===== config.mk =====
export PLATFORM = asap7
export DESIGN_NAME = multicycle_control_fsm_flat
export DESIGN_NICKNAME = d
export VERILOG_FILES = /design/src/rtl/multicycle_control_fsm_if.sv /design/src/rtl/multicycle_control_fsm.sv /design/src/flat_wrapper.sv
export SDC_FILE = /design/constraint.sdc
export NUM_CORES = 1
export LEC_CHECK = 0
export BUFFER_PORTS_ARGS = -buffer_cell BUFx2_ASAP7_75t_R
export CAP_MARGIN = 20
export CORE_MARGIN = 1.2
export CORE_UTILIZATION = 53
export CORNER = BC
export CTS_CLUSTER_DIAMETER = 10
export CTS_CLUSTER_SIZE = 14
export DETAILED_ROUTE_END_ITERATION = 10
export PLACE_DENSITY = 0.95
export SYNTH_ARGS = -nofsm -noshare
export SYNTH_HDL_FRONTEND = slang
export SYNTH_SLANG_ARGS = --single-unit

===== constraint.sdc =====
# times in ps, capacitances in fF
create_clock -name clk -period 820 [get_ports clk]
set_clock_uncertainty 5 [all_clocks]
set_input_delay 41 -clock clk [delete_from_list [all_inputs] [get_ports clk]]
set_output_delay 41 -clock clk [all_outputs]
set_load 0.5 [all_outputs]

===== src/rtl/multicycle_control_fsm_if.sv =====
// SigmaCore multicycle control bundle: IR/zero in, datapath controls out.
// master = control FSM side, slave = datapath side.
interface multicycle_control_fsm_if;
   logic [31:0] instruction_in;
   logic        alu_zero_flag_in;
   logic        pc_write;
   logic        ir_write;
   logic        reg_write;
   logic        mem_write;
   logic        mem_read;
   logic        reg_a_write;
   logic        reg_b_write;
   logic        alu_out_write;
   logic [1:0]  pc_source;
   logic        mem_to_reg;
   logic        alu_src_a;
   logic [1:0]  alu_src_b;
   logic [2:0]  imm_src;
   logic [1:0]  alu_op_type;
   logic        illegal_instr;
   logic [3:0]  state_out;
   logic [31:0] instret_count;

   modport master (
      input  instruction_in, alu_zero_flag_in,
      output pc_write, ir_write, reg_write,
      output mem_write, mem_read,
      output reg_a_write, reg_b_write,
      output alu_out_write, pc_source,
      output mem_to_reg, alu_src_a, alu_src_b,
      output imm_src, alu_op_type,
      output illegal_instr, state_out,
      output instret_count
   );

   modport slave (
      output instruction_in, alu_zero_flag_in,
      input  pc_write, ir_write, reg_write,
      input  mem_write, mem_read,
      input  reg_a_write, reg_b_write,
      input  alu_out_write, pc_source,
      input  mem_to_reg, alu_src_a, alu_src_b,
      input  imm_src, alu_op_type,
      input  illegal_instr, state_out,
      input  instret_count
   );
endinterface


===== src/rtl/multicycle_control_fsm.sv =====
// SigmaCore multicycle Moore control FSM (RV32I subset, sticky trap).
// Optional retired-instruction counter: define SIGMA_CTRL_INSTRET_EN.
module multicycle_control_fsm #(
   parameter int IMEM_WAIT_CYCLES = 0,
   parameter int DMEM_WAIT_CYCLES = 0
) (
   input logic clk,
   input logic reset_n,
   multicycle_control_fsm_if.master ctrl
);

   typedef enum logic [3:0] {
      S_FETCH     = 4'd0,
      S_DECODE    = 4'd1,
      S_EXEC_R    = 4'd2,
      S_EXEC_I    = 4'd3,
      S_MEM_ADDR  = 4'd4,
      S_MEM_READ  = 4'd5,
      S_MEM_WRITE = 4'd6,
      S_MEM_WB    = 4'd7,
      S_ALU_WB    = 4'd8,
      S_BRANCH    = 4'd9,
      S_PC_INC    = 4'd10,
      S_EXEC_JALR = 4'd11,
      S_JUMP      = 4'd12,
      S_JUMP_WB   = 4'd13,
      S_TRAP      = 4'd14
   } state_t;

   localparam logic [6:0] OP_R     = 7'b0110011;
   localparam logic [6:0] OP_I     = 7'b0010011;
   localparam logic [6:0] OP_LOAD  = 7'b0000011;
   localparam logic [6:0] OP_STORE = 7'b0100011;
   localparam logic [6:0] OP_BR    = 7'b1100011;
   localparam logic [6:0] OP_JAL   = 7'b1101111;
   localparam logic [6:0] OP_JALR  = 7'b1100111;
   localparam logic [6:0] OP_AUIPC = 7'b0010111;

   state_t      state;
   state_t      nxt;
   logic [15:0] wait_cnt;
   logic        illegal;
   logic [6:0]  opcode;
   logic [2:0]  funct3;
   logic        last_fetch;
   logic        last_read;
   logic        unused_bits;

   assign opcode      = ctrl.instruction_in[6:0];
   assign funct3      = ctrl.instruction_in[14:12];
   assign unused_bits = ^{ctrl.instruction_in[31:15],
                          ctrl.instruction_in[11:7]};
   assign last_fetch  = (wait_cnt == 16'(IMEM_WAIT_CYCLES));
   assign last_read   = (wait_cnt == 16'(DMEM_WAIT_CYCLES));

   // One shared wait counter; it restarts on every state change.
   always_ff @(posedge clk) begin
      if (!reset_n) begin
         state    <= S_FETCH;
         wait_cnt <= '0;
         illegal  <= 1'b0;
      end else begin
         state <= nxt;
         if (nxt != state)
            wait_cnt <= '0;
         else if (state == S_FETCH || state == S_MEM_READ)
            wait_cnt <= wait_cnt + 16'd1;
         if (nxt == S_TRAP)
            illegal <= 1'b1;
      end
   end

   always_comb begin
      nxt                = state;
      ctrl.pc_write      = 1'b0;
      ctrl.ir_write      = 1'b0;
      ctrl.reg_write     = 1'b0;
      ctrl.mem_write     = 1'b0;
      ctrl.mem_read      = 1'b0;
      ctrl.reg_a_write   = 1'b0;
      ctrl.reg_b_write   = 1'b0;
      ctrl.alu_out_write = 1'b0;
      ctrl.pc_source     = 2'b00;
      ctrl.mem_to_reg    = 1'b0;
      ctrl.alu_src_a     = 1'b0;
      ctrl.alu_src_b     = 2'b00;
      ctrl.imm_src       = 3'b000;
      ctrl.alu_op_type   = 2'b00;
      unique case (state)
         S_FETCH: begin
            if (last_fetch) begin
               ctrl.ir_write = 1'b1;
               nxt = S_DECODE;
            end
         end
         S_DECODE: begin
            ctrl.reg_a_write   = 1'b1;
            ctrl.reg_b_write   = 1'b1;
            ctrl.alu_src_a     = 1'b1;
            ctrl.alu_src_b     = 2'b01;
            ctrl.alu_out_write = 1'b1;
            case (opcode)
               OP_BR:    ctrl.imm_src = 3'b010;
               OP_JAL:   ctrl.imm_src = 3'b100;
               OP_AUIPC: ctrl.imm_src = 3'b011;
               default:  ctrl.imm_src = 3'b000;
            endcase
            case (opcode)
               OP_R:     nxt = S_EXEC_R;
               OP_I:     nxt = S_EXEC_I;
               OP_LOAD,
               OP_STORE: nxt = S_MEM_ADDR;
               OP_BR:    nxt = (funct3[2:1] == 2'b00) ?
                               S_BRANCH : S_TRAP;
               OP_JAL:   nxt = S_JUMP;
               OP_JALR:  nxt = S_EXEC_JALR;
               OP_AUIPC: nxt = S_ALU_WB;
               default:  nxt = S_TRAP;
            endcase
         end
         S_EXEC_R: begin
            ctrl.alu_op_type   = 2'b10;
            ctrl.alu_out_write = 1'b1;
            nxt = S_ALU_WB;
         end
         S_EXEC_I: begin
            ctrl.alu_op_type   = 2'b11;
            ctrl.alu_src_b     = 2'b01;
            ctrl.alu_out_write = 1'b1;
            nxt = S_ALU_WB;
         end
         S_MEM_ADDR: begin
            ctrl.alu_src_b     = 2'b01;
            ctrl.alu_out_write = 1'b1;
            if (opcode == OP_STORE) begin
               ctrl.imm_src = 3'b001;
               nxt = S_MEM_WRITE;
            end else begin
               nxt = S_MEM_READ;
            end
         end
         S_MEM_READ: begin
            ctrl.mem_read = 1'b1;
            if (last_read)
               nxt = S_MEM_WB;
         end
         S_MEM_WRITE: begin
            ctrl.mem_write = 1'b1;
            ctrl.alu_src_a = 1'b1;
            ctrl.alu_src_b = 2'b10;
            ctrl.pc_write  = 1'b1;
            nxt = S_FETCH;
         end
         S_MEM_WB: begin
            ctrl.reg_write  = 1'b1;
            ctrl.mem_to_reg = 1'b1;
            ctrl.alu_src_a  = 1'b1;
            ctrl.alu_src_b  = 2'b10;
            ctrl.pc_write   = 1'b1;
            nxt = S_FETCH;
         end
         S_ALU_WB: begin
            ctrl.reg_write = 1'b1;
            ctrl.alu_src_a = 1'b1;
            ctrl.alu_src_b = 2'b10;
            ctrl.pc_write  = 1'b1;
            nxt = S_FETCH;
         end
         S_BRANCH: begin
            ctrl.alu_op_type = 2'b01;
            // BNE (funct3[0]=1) inverts the sense of the zero flag
            if (ctrl.alu_zero_flag_in ^ funct3[0]) begin
               ctrl.pc_write  = 1'b1;
               ctrl.pc_source = 2'b01;
               nxt = S_FETCH;
            end else begin
               nxt = S_PC_INC;
            end
         end
         S_PC_INC: begin
            ctrl.alu_src_a = 1'b1;
            ctrl.alu_src_b = 2'b10;
            ctrl.pc_write  = 1'b1;
            nxt = S_FETCH;
         end
         S_EXEC_JALR: begin
            ctrl.alu_src_b     = 2'b01;
            ctrl.alu_out_write = 1'b1;
            nxt = S_JUMP;
         end
         S_JUMP: begin
            ctrl.pc_write      = 1'b1;
            ctrl.pc_source     = (opcode == OP_JAL) ?
                                 2'b01 : 2'b10;
            ctrl.alu_src_a     = 1'b1;
            ctrl.alu_src_b     = 2'b10;
            ctrl.alu_out_write = 1'b1;
            nxt = S_JUMP_WB;
         end
         S_JUMP_WB: begin
            ctrl.reg_write = 1'b1;
            nxt = S_FETCH;
         end
         S_TRAP: nxt = S_TRAP;
         default: nxt = S_FETCH;
      endcase
      // Reset cycle must never leave a partial write behind
      if (!reset_n) begin
         ctrl.pc_write      = 1'b0;
         ctrl.ir_write      = 1'b0;
         ctrl.reg_write     = 1'b0;
         ctrl.mem_write     = 1'b0;
         ctrl.mem_read      = 1'b0;
         ctrl.reg_a_write   = 1'b0;
         ctrl.reg_b_write   = 1'b0;
         ctrl.alu_out_write = 1'b0;
      end
   end

   assign ctrl.illegal_instr = illegal;
   assign ctrl.state_out     = state;

`ifdef SIGMA_CTRL_INSTRET_EN
   logic [31:0] instret;

   always_ff @(posedge clk) begin
      if (!reset_n)
         instret <= '0;
      else if (nxt == S_FETCH && state != S_FETCH &&
               state != S_TRAP)
         instret <= instret + 32'd1;
   end

   assign ctrl.instret_count = instret;
`else
   assign ctrl.instret_count = '0;
`endif

endmodule

===== src/flat_wrapper.sv =====
// flat-port wrapper written by rule: the top's interface ports become plain ports
module multicycle_control_fsm_flat 
#(
   parameter int IMEM_WAIT_CYCLES = 0,
   parameter int DMEM_WAIT_CYCLES = 0
)
  (clk, reset_n, ctrl_instruction_in, ctrl_alu_zero_flag_in, ctrl_pc_write, ctrl_ir_write, ctrl_reg_write, ctrl_mem_write, ctrl_mem_read, ctrl_reg_a_write, ctrl_reg_b_write, ctrl_alu_out_write, ctrl_pc_source, ctrl_mem_to_reg, ctrl_alu_src_a, ctrl_alu_src_b, ctrl_imm_src, ctrl_alu_op_type, ctrl_illegal_instr, ctrl_state_out, ctrl_instret_count);
  multicycle_control_fsm_if ctrl_i ();
  input logic clk;
  input logic reset_n;
  input wire logic [$bits(ctrl_i.instruction_in)-1:0] ctrl_instruction_in;
  input wire logic [$bits(ctrl_i.alu_zero_flag_in)-1:0] ctrl_alu_zero_flag_in;
  output wire logic [$bits(ctrl_i.pc_write)-1:0] ctrl_pc_write;
  output wire logic [$bits(ctrl_i.ir_write)-1:0] ctrl_ir_write;
  output wire logic [$bits(ctrl_i.reg_write)-1:0] ctrl_reg_write;
  output wire logic [$bits(ctrl_i.mem_write)-1:0] ctrl_mem_write;
  output wire logic [$bits(ctrl_i.mem_read)-1:0] ctrl_mem_read;
  output wire logic [$bits(ctrl_i.reg_a_write)-1:0] ctrl_reg_a_write;
  output wire logic [$bits(ctrl_i.reg_b_write)-1:0] ctrl_reg_b_write;
  output wire logic [$bits(ctrl_i.alu_out_write)-1:0] ctrl_alu_out_write;
  output wire logic [$bits(ctrl_i.pc_source)-1:0] ctrl_pc_source;
  output wire logic [$bits(ctrl_i.mem_to_reg)-1:0] ctrl_mem_to_reg;
  output wire logic [$bits(ctrl_i.alu_src_a)-1:0] ctrl_alu_src_a;
  output wire logic [$bits(ctrl_i.alu_src_b)-1:0] ctrl_alu_src_b;
  output wire logic [$bits(ctrl_i.imm_src)-1:0] ctrl_imm_src;
  output wire logic [$bits(ctrl_i.alu_op_type)-1:0] ctrl_alu_op_type;
  output wire logic [$bits(ctrl_i.illegal_instr)-1:0] ctrl_illegal_instr;
  output wire logic [$bits(ctrl_i.state_out)-1:0] ctrl_state_out;
  output wire logic [$bits(ctrl_i.instret_count)-1:0] ctrl_instret_count;
  assign ctrl_i.instruction_in = ctrl_instruction_in;
  assign ctrl_i.alu_zero_flag_in = ctrl_alu_zero_flag_in;
  assign ctrl_pc_write = ctrl_i.pc_write;
  assign ctrl_ir_write = ctrl_i.ir_write;
  assign ctrl_reg_write = ctrl_i.reg_write;
  assign ctrl_mem_write = ctrl_i.mem_write;
  assign ctrl_mem_read = ctrl_i.mem_read;
  assign ctrl_reg_a_write = ctrl_i.reg_a_write;
  assign ctrl_reg_b_write = ctrl_i.reg_b_write;
  assign ctrl_alu_out_write = ctrl_i.alu_out_write;
  assign ctrl_pc_source = ctrl_i.pc_source;
  assign ctrl_mem_to_reg = ctrl_i.mem_to_reg;
  assign ctrl_alu_src_a = ctrl_i.alu_src_a;
  assign ctrl_alu_src_b = ctrl_i.alu_src_b;
  assign ctrl_imm_src = ctrl_i.imm_src;
  assign ctrl_alu_op_type = ctrl_i.alu_op_type;
  assign ctrl_illegal_instr = ctrl_i.illegal_instr;
  assign ctrl_state_out = ctrl_i.state_out;
  assign ctrl_instret_count = ctrl_i.instret_count;
  multicycle_control_fsm #(.IMEM_WAIT_CYCLES(IMEM_WAIT_CYCLES), .DMEM_WAIT_CYCLES(DMEM_WAIT_CYCLES)) u_core (.clk(clk), .reset_n(reset_n), .ctrl(ctrl_i));
endmodule

==> summary by stage, run 1 <==
Pwr
The total power is 0.220 mW. The design internal power is 0.124 mW. The relative contribution of sequential cells to total power is 27.8%. Dividing total power by cell area gives a power density of 7910 nW/um2. IR analysis of the VDD net gives a maximum drop of 2470 uV. The fraction of power spent switching nets is 43.8%. The static leakage is about 17 nW. The combinational share of power is ~64%. The part of the power in the clock network is approximately 8.1%. The switching power summed over all nets is 0.0961 mW.

Worst setup path
The critical path required time is 844 ps. The classification of the worst setup path is reg2reg. The highest fanout seen on the critical path is 15. The critical path startpoint category is a flop.

The arrival time of data at the critical path endpoint is between 300 and 400 ps. Across all register-to-register paths, the minimum setup slack is 498 ps. STA classifies the critical path endpoint as a flop.

Worst hold path
The min-delay analysis places its worst path in the category in2reg.

STA
Final hold analysis gives a worst-case slack of 24.9 ps. The count of final hold-check violations came to 0. The setup slack after layout is 498 ps.

Setup repair after global routing left no endpoint under its margin. The number of max-slew violations in the final report is 0. For the final routed database, the setup TNS stands at 0 ps.

The final critical path takes up 39.2% of the cycle. The top achievable clock speed is between 3 and 4 GHz. For the pin with the worst max-slew slack, the measured transition is 88.7 ps. The final setup violation count is 0. The relative slew slack is 72.3%.

The worst path in the final design needs a cycle of 322 ps, including I/O delays and setup.

Cells and area
Summing all non-filler instances in the final layout gives an area of 27.8 um2. At the end of the flow the core is filled with cells to 60.0%. From synthesis to final layout, the design area changed by 9.17%. The total number of nets in the final design is 292. The fraction of layout cells with a size suffix above 1 is 33.2%. The total of fill cells in the finished design is about 260. 0 antenna diodes ended up in the layout. The count of cells in the finished layout, fillers not included, comes to 306.

Placed design
At the end of routability-driven placement, the weighted congestion stood at 0.518. The placed cell count is 302. The post-place setup slack is 499 ps. After detailed placement, the total cell area comes to 27.5 um2. The post-DP HPWL is 392 um. The count of buffers from port buffering is 36.

Yosys
The proportion of netlist area held by the largest area contributor is 24.1%. The main combinational cell family by area after synthesis is simple AND/OR/NAND/NOR gates. For this run, the number of Yosys warnings is 1. Summing the areas of all compound-gate instances in the mapped netlist gives 15.9% of the synthesized area.

The arithmetic-cell share of the synthesized area counting full adders, half adders and majority gates is 0%. The cell type contributing the most total cell area after synthesis is DFFHQNx1_ASAP7_75t_R. After synthesis, the share of flip-flops with an asynchronous set or reset is 0%.

The cell area that synthesis handed to floorplanning was ~25 um2. By area the synthesized netlist is led by DFFHQNx1_ASAP7_75t_R, BUFx2_ASAP7_75t_R, AND3x1_ASAP7_75t_R, XOR2x2_ASAP7_75t_R, AND4x1_ASAP7_75t_R. The share of synthesized area occupied by flip-flops and latches is 24.1%.

The fraction of synthesized cell area in xor and xnor cells is 9.46%. In this run, synthesis produced a sequential element count of 21. The number of distinct standard cells referenced by the synthesized netlist is 30.

By count the netlist is led by BUFx2_ASAP7_75t_R, AND3x1_ASAP7_75t_R, DFFHQNx1_ASAP7_75t_R. The basic-gate share of the synthesized area counting and, or, nand and nor cells is 34.2%. For this run, the leading register cell type out of synthesis is DFFHQNx1_ASAP7_75t_R. The cell count after synthesis came out at 230. The per-instance average area after synthesis is approximately 0.11 um2. The dominant cell by count in the synthesized netlist is BUFx2_ASAP7_75t_R.

Die
91 I/O pins were placed. The overall die area is 87.0 um2. The chip height is approximately 9.3 um. After floorplanning, the core was divided into 25 placement rows. The floorplan die width is between 9 and 10 um. The floorplan core area is between 40 and 50 um2.

Once the floorplan was initialized, standard cells occupied 54.9% of the core.

Routing
In this run the top signal layer used is M5. The M3 routed wirelength is 218 um. In the routed design, unresolved DRC markers number 0. The detailed router put a total of 186 um of wire on M2.

The iteration-0 DRC count of the detailed router is 53. The M4 wire length is approximately 50 um. The total via count in the routed design is 1997.

The via density per instance is roughly 6.5. Dividing the detail-routed wire length by the instance count gives 1.57 um. The post-detailed-routing wire length is 481 um.

The first-pass iteration count of the detailed router is 2. The detail route stage leaves a number of antenna-violating nets equal to 0.

Clock network
The later pin in the worst-skew pair is clocked with a latency of 34 ps. Post-CTS timing repair inserted 0 buffers for setup. TritonCTS built the clock tree. The number of clock sinks is 21.

The number of buffers on the longest clock path is 2. The number of hold buffers added after cts is 0. CTS built an H-tree with a depth of 1. The number of gates resized after CTS was 0.

In this run the clock root is driven by a BUFx2_ASAP7_75t_R. The clock edge transition at the registers on the reported setup and hold paths is approximately 25 ps. The number of buffers inserted during clock tree synthesis is 3.

GRT
The residual overflow from global routing is 0. The total routing usage reported by global routing is 6.66%. The first global-routing pass estimated 780 um of wire. The number of global-route vias before repair was 1834. Entering global routing, the biggest net connects 17 pins.

Run
Max-cap violations in this run came to 0.

Outcome
The run finished with clean final reports.
-- metal layers --
layer / GRT usage, % / vias up
M7: 0 / -
M6: 0 / 0
M5: 2.38 / 0
M4: 2.24 / 38
M3: 12.5 / 157
M2: 15.3 / 1018
M1: - / 784
-- cell usage in the layout, fill, tap and decap left out --
cell type,count
AND2x2_ASAP7_75t_R,11
AND3x1_ASAP7_75t_R,23
AND3x2_ASAP7_75t_R,1
AND4x1_ASAP7_75t_R,13
AND5x1_ASAP7_75t_R,3
AO21x1_ASAP7_75t_R,12
AO221x1_ASAP7_75t_R,1
AO22x1_ASAP7_75t_R,1
AO32x1_ASAP7_75t_R,2
AOI21x1_ASAP7_75t_R,5
BUFx2_ASAP7_75t_R,40
DFFHQNx1_ASAP7_75t_R,21
INVx1_ASAP7_75t_R,15
INVx2_ASAP7_75t_R,1
NAND2x1_ASAP7_75t_R,7
NAND3x1_ASAP7_75t_R,1
NOR2x1_ASAP7_75t_R,10
OA211x2_ASAP7_75t_R,4
OA21x2_ASAP7_75t_R,7
OA22x2_ASAP7_75t_R,1
OAI21x1_ASAP7_75t_R,5
OR2x2_ASAP7_75t_R,5
OR3x1_ASAP7_75t_R,14
OR4x1_ASAP7_75t_R,5
OR5x1_ASAP7_75t_R,1
TIELOx1_ASAP7_75t_R,32
XNOR2x2_ASAP7_75t_R,4
XOR2x2_ASAP7_75t_R,11
-- power groups by stage --
stage                     clock [mW]  combinational (mW)  sequential (mW)
final                         0.0179               0.141           0.0610
after floorplan                    0               0.135           0.0527
after CTS                     0.0181               0.141           0.0608
after global placement             0               0.140           0.0625
after global routing          0.0193               0.148           0.0616
after detailed placement           0               0.140           0.0625
-- sequential cells by signal, indices dropped and copies added (netlist names) --
register and cells:
u_core.ctrl.illegal_instr 1, u_core.ctrl.state_out 4, u_core.wait_cnt 16
-- path summary, 6_finish.rpt --
check	startpoint	end	cells after the start
worst max-delay path	u_core.ctrl.state_out[2]	u_core.wait_cnt[15]	7
worst min-delay path	reset_n	u_core.ctrl.illegal_instr	2
worst max register to register	u_core.ctrl.state_out[2]	u_core.wait_cnt[15]	7
worst min register to register	u_core.ctrl.illegal_instr	u_core.ctrl.illegal_instr	2
-- final cells by class --
cell class / instances / area, um2 / share of cell area, %
clock buffer: 4 / 0.292 / 1.05
inverter: 16 / 0.714 / 2.57
multi-input combinational: 147 / 15.1 / 54.6
sequential: 21 / 6.12 / 22.1
tap: 50 / 1.46 / 5.25
tie: 32 / 1.40 / 5.04
timing repair buffer: 36 / 2.62 / 9.45
-- worst max-delay path: stages, from the launching register on --
cell and delay, ps:
DFFHQNx1_ASAP7_75t_R 76, XOR2x2_ASAP7_75t_R 34, OR5x1_ASAP7_75t_R 49, OR3x1_ASAP7_75t_R 42, OR4x1_ASAP7_75t_R 37, OR3x1_ASAP7_75t_R 24
XOR2x2_ASAP7_75t_R 25, AND3x2_ASAP7_75t_R 20
-- kinds of logic (layout without fill, tap and decap cells) --
group / count (synthesis) / in the layout
buf+inv: 61 / 56
xor+xnor: 15 / 15
flops: 21 / 21
other cells: 1 / 32
compound gates: 38 / 38
simple gates: 94 / 94
Power figures use the tool's default switching activity.
==> run 2: changes to the inputs <==
CORE_UTILIZATION = 44   (was 53)
PLACE_DENSITY = 0.86   (was 0.95)
clock period = 290 ps   (was 820 ps; I/O delays follow)
==> run 2 against run 1 <==
Compared with the run above: die area rose by 15%; core utilization fell by 7.5 points; via count up 1.7%; critical path type unchanged; total power rose to 3.0 times the previous value; clock power grew to 2.9 times the previous value; global-route usage shrank 0.33 points; register-to-register slack got worse by 480 ps; fmax grew 20%; worst hold slack got worse by 15 ps; first-iteration DRC count down 47%.
==> summary by stage, run 2 (synthesis gave the netlist of run 1 again) <==
Clock network
In this run the post-CTS setup repair buffer count came out at 0. Clock tree synthesis found a total of 21 sinks. The number of buffers on the longest clock path is 2. In this run the number of H-tree levels came out at 1. Clock tree synthesis inserted a total of 3 buffers. The library cell used as clock root buffer is BUFx2_ASAP7_75t_R.

The clock latency on the worst-skew pair is 35 ps. In this run, post-CTS repair resized a total of 0 instances. The clock tree from TritonCTS is built. Clock-pin slew was measured on the worst setup and hold paths at 25 ps. The number of hold buffers added after cts is 1.

Placed design
The post-DP HPWL is 436 um. The count of buffers from port buffering is 36. At the end of routability-driven placement, the weighted congestion stood at 0.540.

The cell area after placement is 28.4 um2.

GRT
The total routing usage reported by global routing is approximately 6.3%. The number of global-route vias before repair is 1893. The residual overflow from global routing is 0. The first global-routing pass estimated 835 um of wire. The maximum number of pins on one net before global-route repair is 17.

Routing
The iteration-0 DRC count of the detailed router is 28. The via density per instance is 6.34. The number of remaining DRC errors is 0. The post-detailed-routing wire length is 522 um. Dividing the detail-routed wire length by the instance count gives 1.63 um. For this run, the detailed router's first-pass iteration total came to 3.

In this run the remaining antenna-violating nets after routing total 0. Detailed routing inserted a total of 2030 vias.

Die
The floorplan core area is 54.7 um2. The number of primary I/O pins is between 90 and 100. The die is approximately 10 um wide.

The chip height is roughly 10 um. For this configuration, the core starts out at a cell density of roughly 46%. The overall die area is 100 um2. The count of standard-cell rows is 27.

Pwr
IR analysis of the VDD net gives a maximum drop of 5480 uV. The static leakage is 18.0 nW. The total power divided by cell area is 22600 nW/um2. The total power is approximately 0.65 mW.

Worst hold path
The path type of the worst min-delay path is in2reg.

Cells and area
Leaving out fill and tap cells, the most frequent cells in the layout are BUFx2_ASAP7_75t_R, TIELOx1_ASAP7_75t_R, AND3x1_ASAP7_75t_R, DFFHQNx1_ASAP7_75t_R, INVx1_ASAP7_75t_R. The library cell used most frequently in the layout, excluding fill and tap cells, is BUFx2_ASAP7_75t_R. The diode insertion count for antenna repair is 0. The final instance area is 28.7 um2.

From synthesis to final layout, the design area changed by 13.0%. u_core.wait_cnt holds more flip-flops than any other register. At the end of the flow, the number of nets in the layout was slightly above 300.

The register with the most flip-flops in the layout has 16 of them. Cells with a size suffix above 1 make up 35.7% of the layout.

Worst setup path
Grouping stages by cell kind, the critical path spends the most delay in simple AND/OR/NAND/NOR gates. STA classifies the critical path startpoint as a flop. STA classifies the critical path endpoint as a flop. The signal on the critical path passes through INVx2 > AND4x1 > NAND2x1 > OR4x1 > OA211x2 > AND3x1 > AND4x1.

The buffer and inverter count on the worst path is 1. The arrival time of data at the critical path endpoint is 289 ps. At the worst endpoint, the required time is 311 ps. In this run the worst path has a maximum fanout of 16.

By instance count, the cell type seen most on the critical path is AND4x1_ASAP7_75t_R. The maximum cell stage delay along the critical path is 56 ps. The classification of the worst setup path is reg2reg. For this design, the slowest cell found on the critical path is DFFHQNx1_ASAP7_75t_R.

STA
The number of max-slew violations in the final report is 0. The measured slew at the worst slew-check pin is 89.8 ps. Derived from the worst setup path, the maximum achievable clock frequency is 3.74 GHz. The minimum clock period is 267 ps.

For the final routed database, the setup TNS stands at 0 ps. The final setup violation count is 0. Setup repair after global routing left no endpoint under its margin.

The count of final hold-check violations is 0. Headroom to the max-slew limit came out at 72.0%. The final critical path takes up 92.2% of the cycle.

Run
Max-cap violations in this run came to 0.

Outcome
The flow ran to the end, and the final reports show no timing, DRC or antenna violations.
run 2: cell types whose count changed in the layout (fill, tap and decap cells not counted), sizes merged:
cell,change
BUF,+10
run 2: cell type report:
type                       count  area (um2)
timing repair buffer          46        3.48
tie                           32        1.40
multi-input combinational    147        15.1
clock buffer                   4       0.292
tap                           54        1.57
inverter                      16       0.714
fill                         310        26.0
sequential                    21        6.12
run 2: path summary, 6_finish.rpt:
kind / from / end / slack [ps] / cells after the start
worst max-delay path: u_core.ctrl.state_out[0] / u_core.wait_cnt[11] / 23 / 7
worst min-delay path: reset_n / u_core.ctrl.illegal_instr / 10 / 3
worst max register to register: u_core.ctrl.state_out[0] / u_core.wait_cnt[11] / 23 / 7
worst min register to register: u_core.ctrl.illegal_instr / u_core.ctrl.illegal_instr / 42 / 2
run 2: through the flow:
| step | setup WS (ps) | hold WS, ps | util (%) | instances |
|---|---|---|---|---|
| 6_report | 22.7 | 9.74 | 52.5 | 320 |
| 4_1_cts | 25.8 | 8.36 | 52.5 | 320 |
| 3_5_place_dp | 23.9 | 36.2 | 51.9 | 315 |
| 2_1_floorplan | 8.76 | 31.9 | - | 261 |
| 3_3_place_gp | 25.1 | 36.5 | 51.9 | 315 |
| 5_1_grt | 14.4 | 9.26 | 52.5 | 320 |
run 2: where the power goes:
part	total, mW	internal [mW]	switching (mW)
Combinational	0.442	0.216	0.226
Sequential	0.156	0.132	0.0234
Clock	0.0511	0.0185	0.0326
run 2: metal layers:
layer	vias to the layer above	routed length [um]	GRT usage [%]
M7	-	0	0
M6	0	0	0
M5	0	32	2.55
M4	35	64	2.90
M3	145	239	12.3
M2	1046	185	13.0
M1	804	-	-
run 2: worst register-to-register path: cells and delay by family (launching register included):
kind / cells / stage delay (ps)
flops: 1 / 56
simple gates: 5 / 162
compound gates: 1 / 20
buf+inv: 1 / 17
==> run 3: changes to the inputs <==
CORE_UTILIZATION = 40   (was 44)
PLACE_DENSITY = 0.8   (was 0.86)
==> run 3 against run 2 <==
Compared with the run above: wire length is 1.1% lower; critical path depth stayed put; design area is 0.46% higher; sequential power hardly changed; core utilization is 4.1 points lower; total power is 2.6% higher; clock-buffer cell count stayed put; fmax is 0.25% lower; register-to-register slack hardly changed; critical path type unchanged; non-clock buffer count is 1 lower; die area is 7.6% higher; final cell count is 0.31% higher.
==> summary by stage, run 3 (synthesis gave the netlist of run 1 again) <==
Worst setup path
The worst setup path is of the reg2reg kind. The critical path startpoint is u_core.ctrl.state_out[0]. On the critical path the largest part of the delay comes from simple AND/OR/NAND/NOR gates. The arrival time of data at the critical path endpoint is ~290 ps. STA classifies the critical path startpoint as a flop.

The critical register-to-register path startpoint is u_core.ctrl.state_out[0]. The highest fanout seen on the critical path is 16. The number of buffers and inverters on the critical path is 1. The largest individual stage delay along the critical path comes from the cell DFFHQNx1_ASAP7_75t_R. STA classifies the critical path endpoint as a flop. The critical path required time is 312 ps. The most numerous cell type found on the critical path is AND4x1_ASAP7_75t_R.

The critical path goes through INVx2 > AND4x1 > NAND2x1 > OR4x1 > OA211x2 > AND3x1 > AND4x1. The largest single stage delay on the critical path is 55 ps.

Cells and area
The number of flip-flops under the largest register name is 16. The most frequent standard cell in the layout excluding fill and tap cells is BUFx2_ASAP7_75t_R. Relative to the synthesized area, the layout overhead comes to 13.5%. In the final layout, the share of cells above drive strength 1 is approximately 35%.

The filler cells instantiated in the layout total 346. For this run, the post-layout net count is 301. The register with the most flip-flops in the final layout is u_core.wait_cnt.

The number of antenna diodes in the final layout is 0. The top cell types in the final layout, fill and taps aside, are BUFx2_ASAP7_75t_R, TIELOx1_ASAP7_75t_R, AND3x1_ASAP7_75t_R, DFFHQNx1_ASAP7_75t_R, INVx1_ASAP7_75t_R.

Routing
The first TritonRoute pass finished after 2 iterations. The total via count in the routed design is 1970. The post-detailed-routing wire length is 516 um.

After the first detailed-routing iteration, the DRC count stood at 48. The routed wire length per instance is 1.61 um. The number of nets with antenna violations after detailed routing is 0. The M3 routed wirelength is 216 um. The M4 wire length is approximately 54 um.

The number of remaining DRC errors is 0. The M2 routed wirelength after detailed routing is 210 um. Dividing the detail-routed via count by the number of cells gives 6.14.

STA
Setup repair after global routing left no endpoint under its margin. The relative slew slack is 73.1%. The count of final hold-check violations is 0. Setup violations remaining at the end of the flow were counted as 0.

At the pin with the least slew margin, the transition time is 86.2 ps. Static timing analysis puts the maximum clock frequency at around 3.7 GHz. The worst hold margin is 8.46 ps.

The final critical path takes up 92.4% of the cycle. The total negative setup slack is 0 ps. The minimum clock period is 268 ps. The number of max-slew violations in the final report is 0.

Die
Once the floorplan was initialized, standard cells occupied 42.7% of the core. The die covers about 110 um2. The floorplan die width is 10.4 um. The count of standard-cell rows is 28. The number of primary I/O pins is between 90 and 100. The chip height is 10.4 um. In this run the standard cell core region covers 59.6 um2.

Placed design
The congestion estimate from routability-driven global placement came to 0.557. The count of buffers from port buffering is 36. The post-DP HPWL is 427 um.

Clock network
The number of buffers inserted during clock tree synthesis is 3. TritonCTS built the clock tree. Post-CTS timing repair inserted 0 buffers for setup. Clock tree synthesis selected as its root buffer the cell BUFx2_ASAP7_75t_R.

At the later pin of the worst-skew pair, clock insertion delay measures 35 ps. The clock edge transition at the registers on the reported setup and hold paths is 27 ps. CTS built an H-tree with a depth of 1. The number of buffers on the longest clock path is 2. Clock tree synthesis found a total of 21 sinks.

Run
The number of max-cap violations is 0.

Pwr
Across the VDD grid, the largest voltage drop is about 4400 uV. For this design the static power due to leakage is 18.1 nW. The total power divided by cell area is 23100 nW/um2.

Outcome
The flow ran to the end, and the final reports show no timing, DRC or antenna violations.

GRT
For this run, the total global-route usage over all layers was measured as between 5 and 6%. The residual overflow from global routing is 0. The number of global-route vias before repair was 1876. The first-pass GRT wire length is 839 um. The maximum number of pins on one net before global-route repair is 17.

Worst hold path
The launch point of the worst hold path is reset_n. The path type of the worst min-delay path is in2reg.
[run 3: final cells by class]
| class | instances | area (um2) | share of cell area [%] |
|---|---|---|---|
| Clock buffer | 4 | 0.452 | 1.57 |
| Timing Repair Buffer | 45 | 3.40 | 11.8 |
| Tap cell | 56 | 1.63 | 5.66 |
| Inverter | 16 | 0.714 | 2.47 |
| Tie cell | 32 | 1.40 | 4.85 |
| Sequential cell | 21 | 6.12 | 21.2 |
| Multi-Input combinational cell | 147 | 15.1 | 52.5 |
[run 3: worst register-to-register path, delay by kind of cell (launching register included)]
family,cells,stage delay (ps)
AO/OA/AOI/OAI,1,21
flip-flops,1,55
AND/OR/NAND/NOR,5,161
buffers and inverters,1,18
[run 3: path summary, 6_finish.rpt]
kind | to | slack [ps] | cells after the start
max reg2reg | u_core.wait_cnt[11] | 22 | 7
max | u_core.wait_cnt[11] | 22 | 7
min reg2reg | u_core.ctrl.illegal_instr | 42 | 2
min | u_core.ctrl.state_out[1] | 8 | 3
[run 3: metal layers]
layer	vias up	share of wire, %	GRT usage (%)
M4	29	10	2.07
M6	0	0	0
M3	137	42	9.95
M2	1002	41	13.2
M7	-	0	0
M5	0	6.6	3.03
M1	802	-	-
[run 3: metrics by stage]
stage / std cells / util, % / power (mW) / area [um2] / worst slack, ps
global placement: 316 / 47.6 / 0.595 / 28.3 / 24.1
detailed placement: 316 / 47.6 / 0.599 / 28.3 / 23.6
floorplan: 261 / - / 0.531 / 26.8 / 8.76
global route: 321 / 48.4 / 0.694 / 28.9 / 12.3
CTS: 321 / 48.4 / 0.668 / 28.9 / 24.5
finish: 321 / 48.4 / 0.666 / 28.9 / 22.1
[run 3: report_power, final]
group | switching, mW | leakage (nW) | internal (mW) | total, mW
Clock | 0.0346 | 0.359 | 0.0374 | 0.0721
Sequential | 0.0231 | 3.45 | 0.132 | 0.155
Combinational | 0.224 | 14.3 | 0.214 | 0.438
Total | 0.282 | 18.1 | 0.384 | 0.666
[run 3: repair_timing]
action / CTS / global route
resized for setup: 0 / 0
endpoints found under the hold margin: 3 / 0
hold buffers: 1 / 0
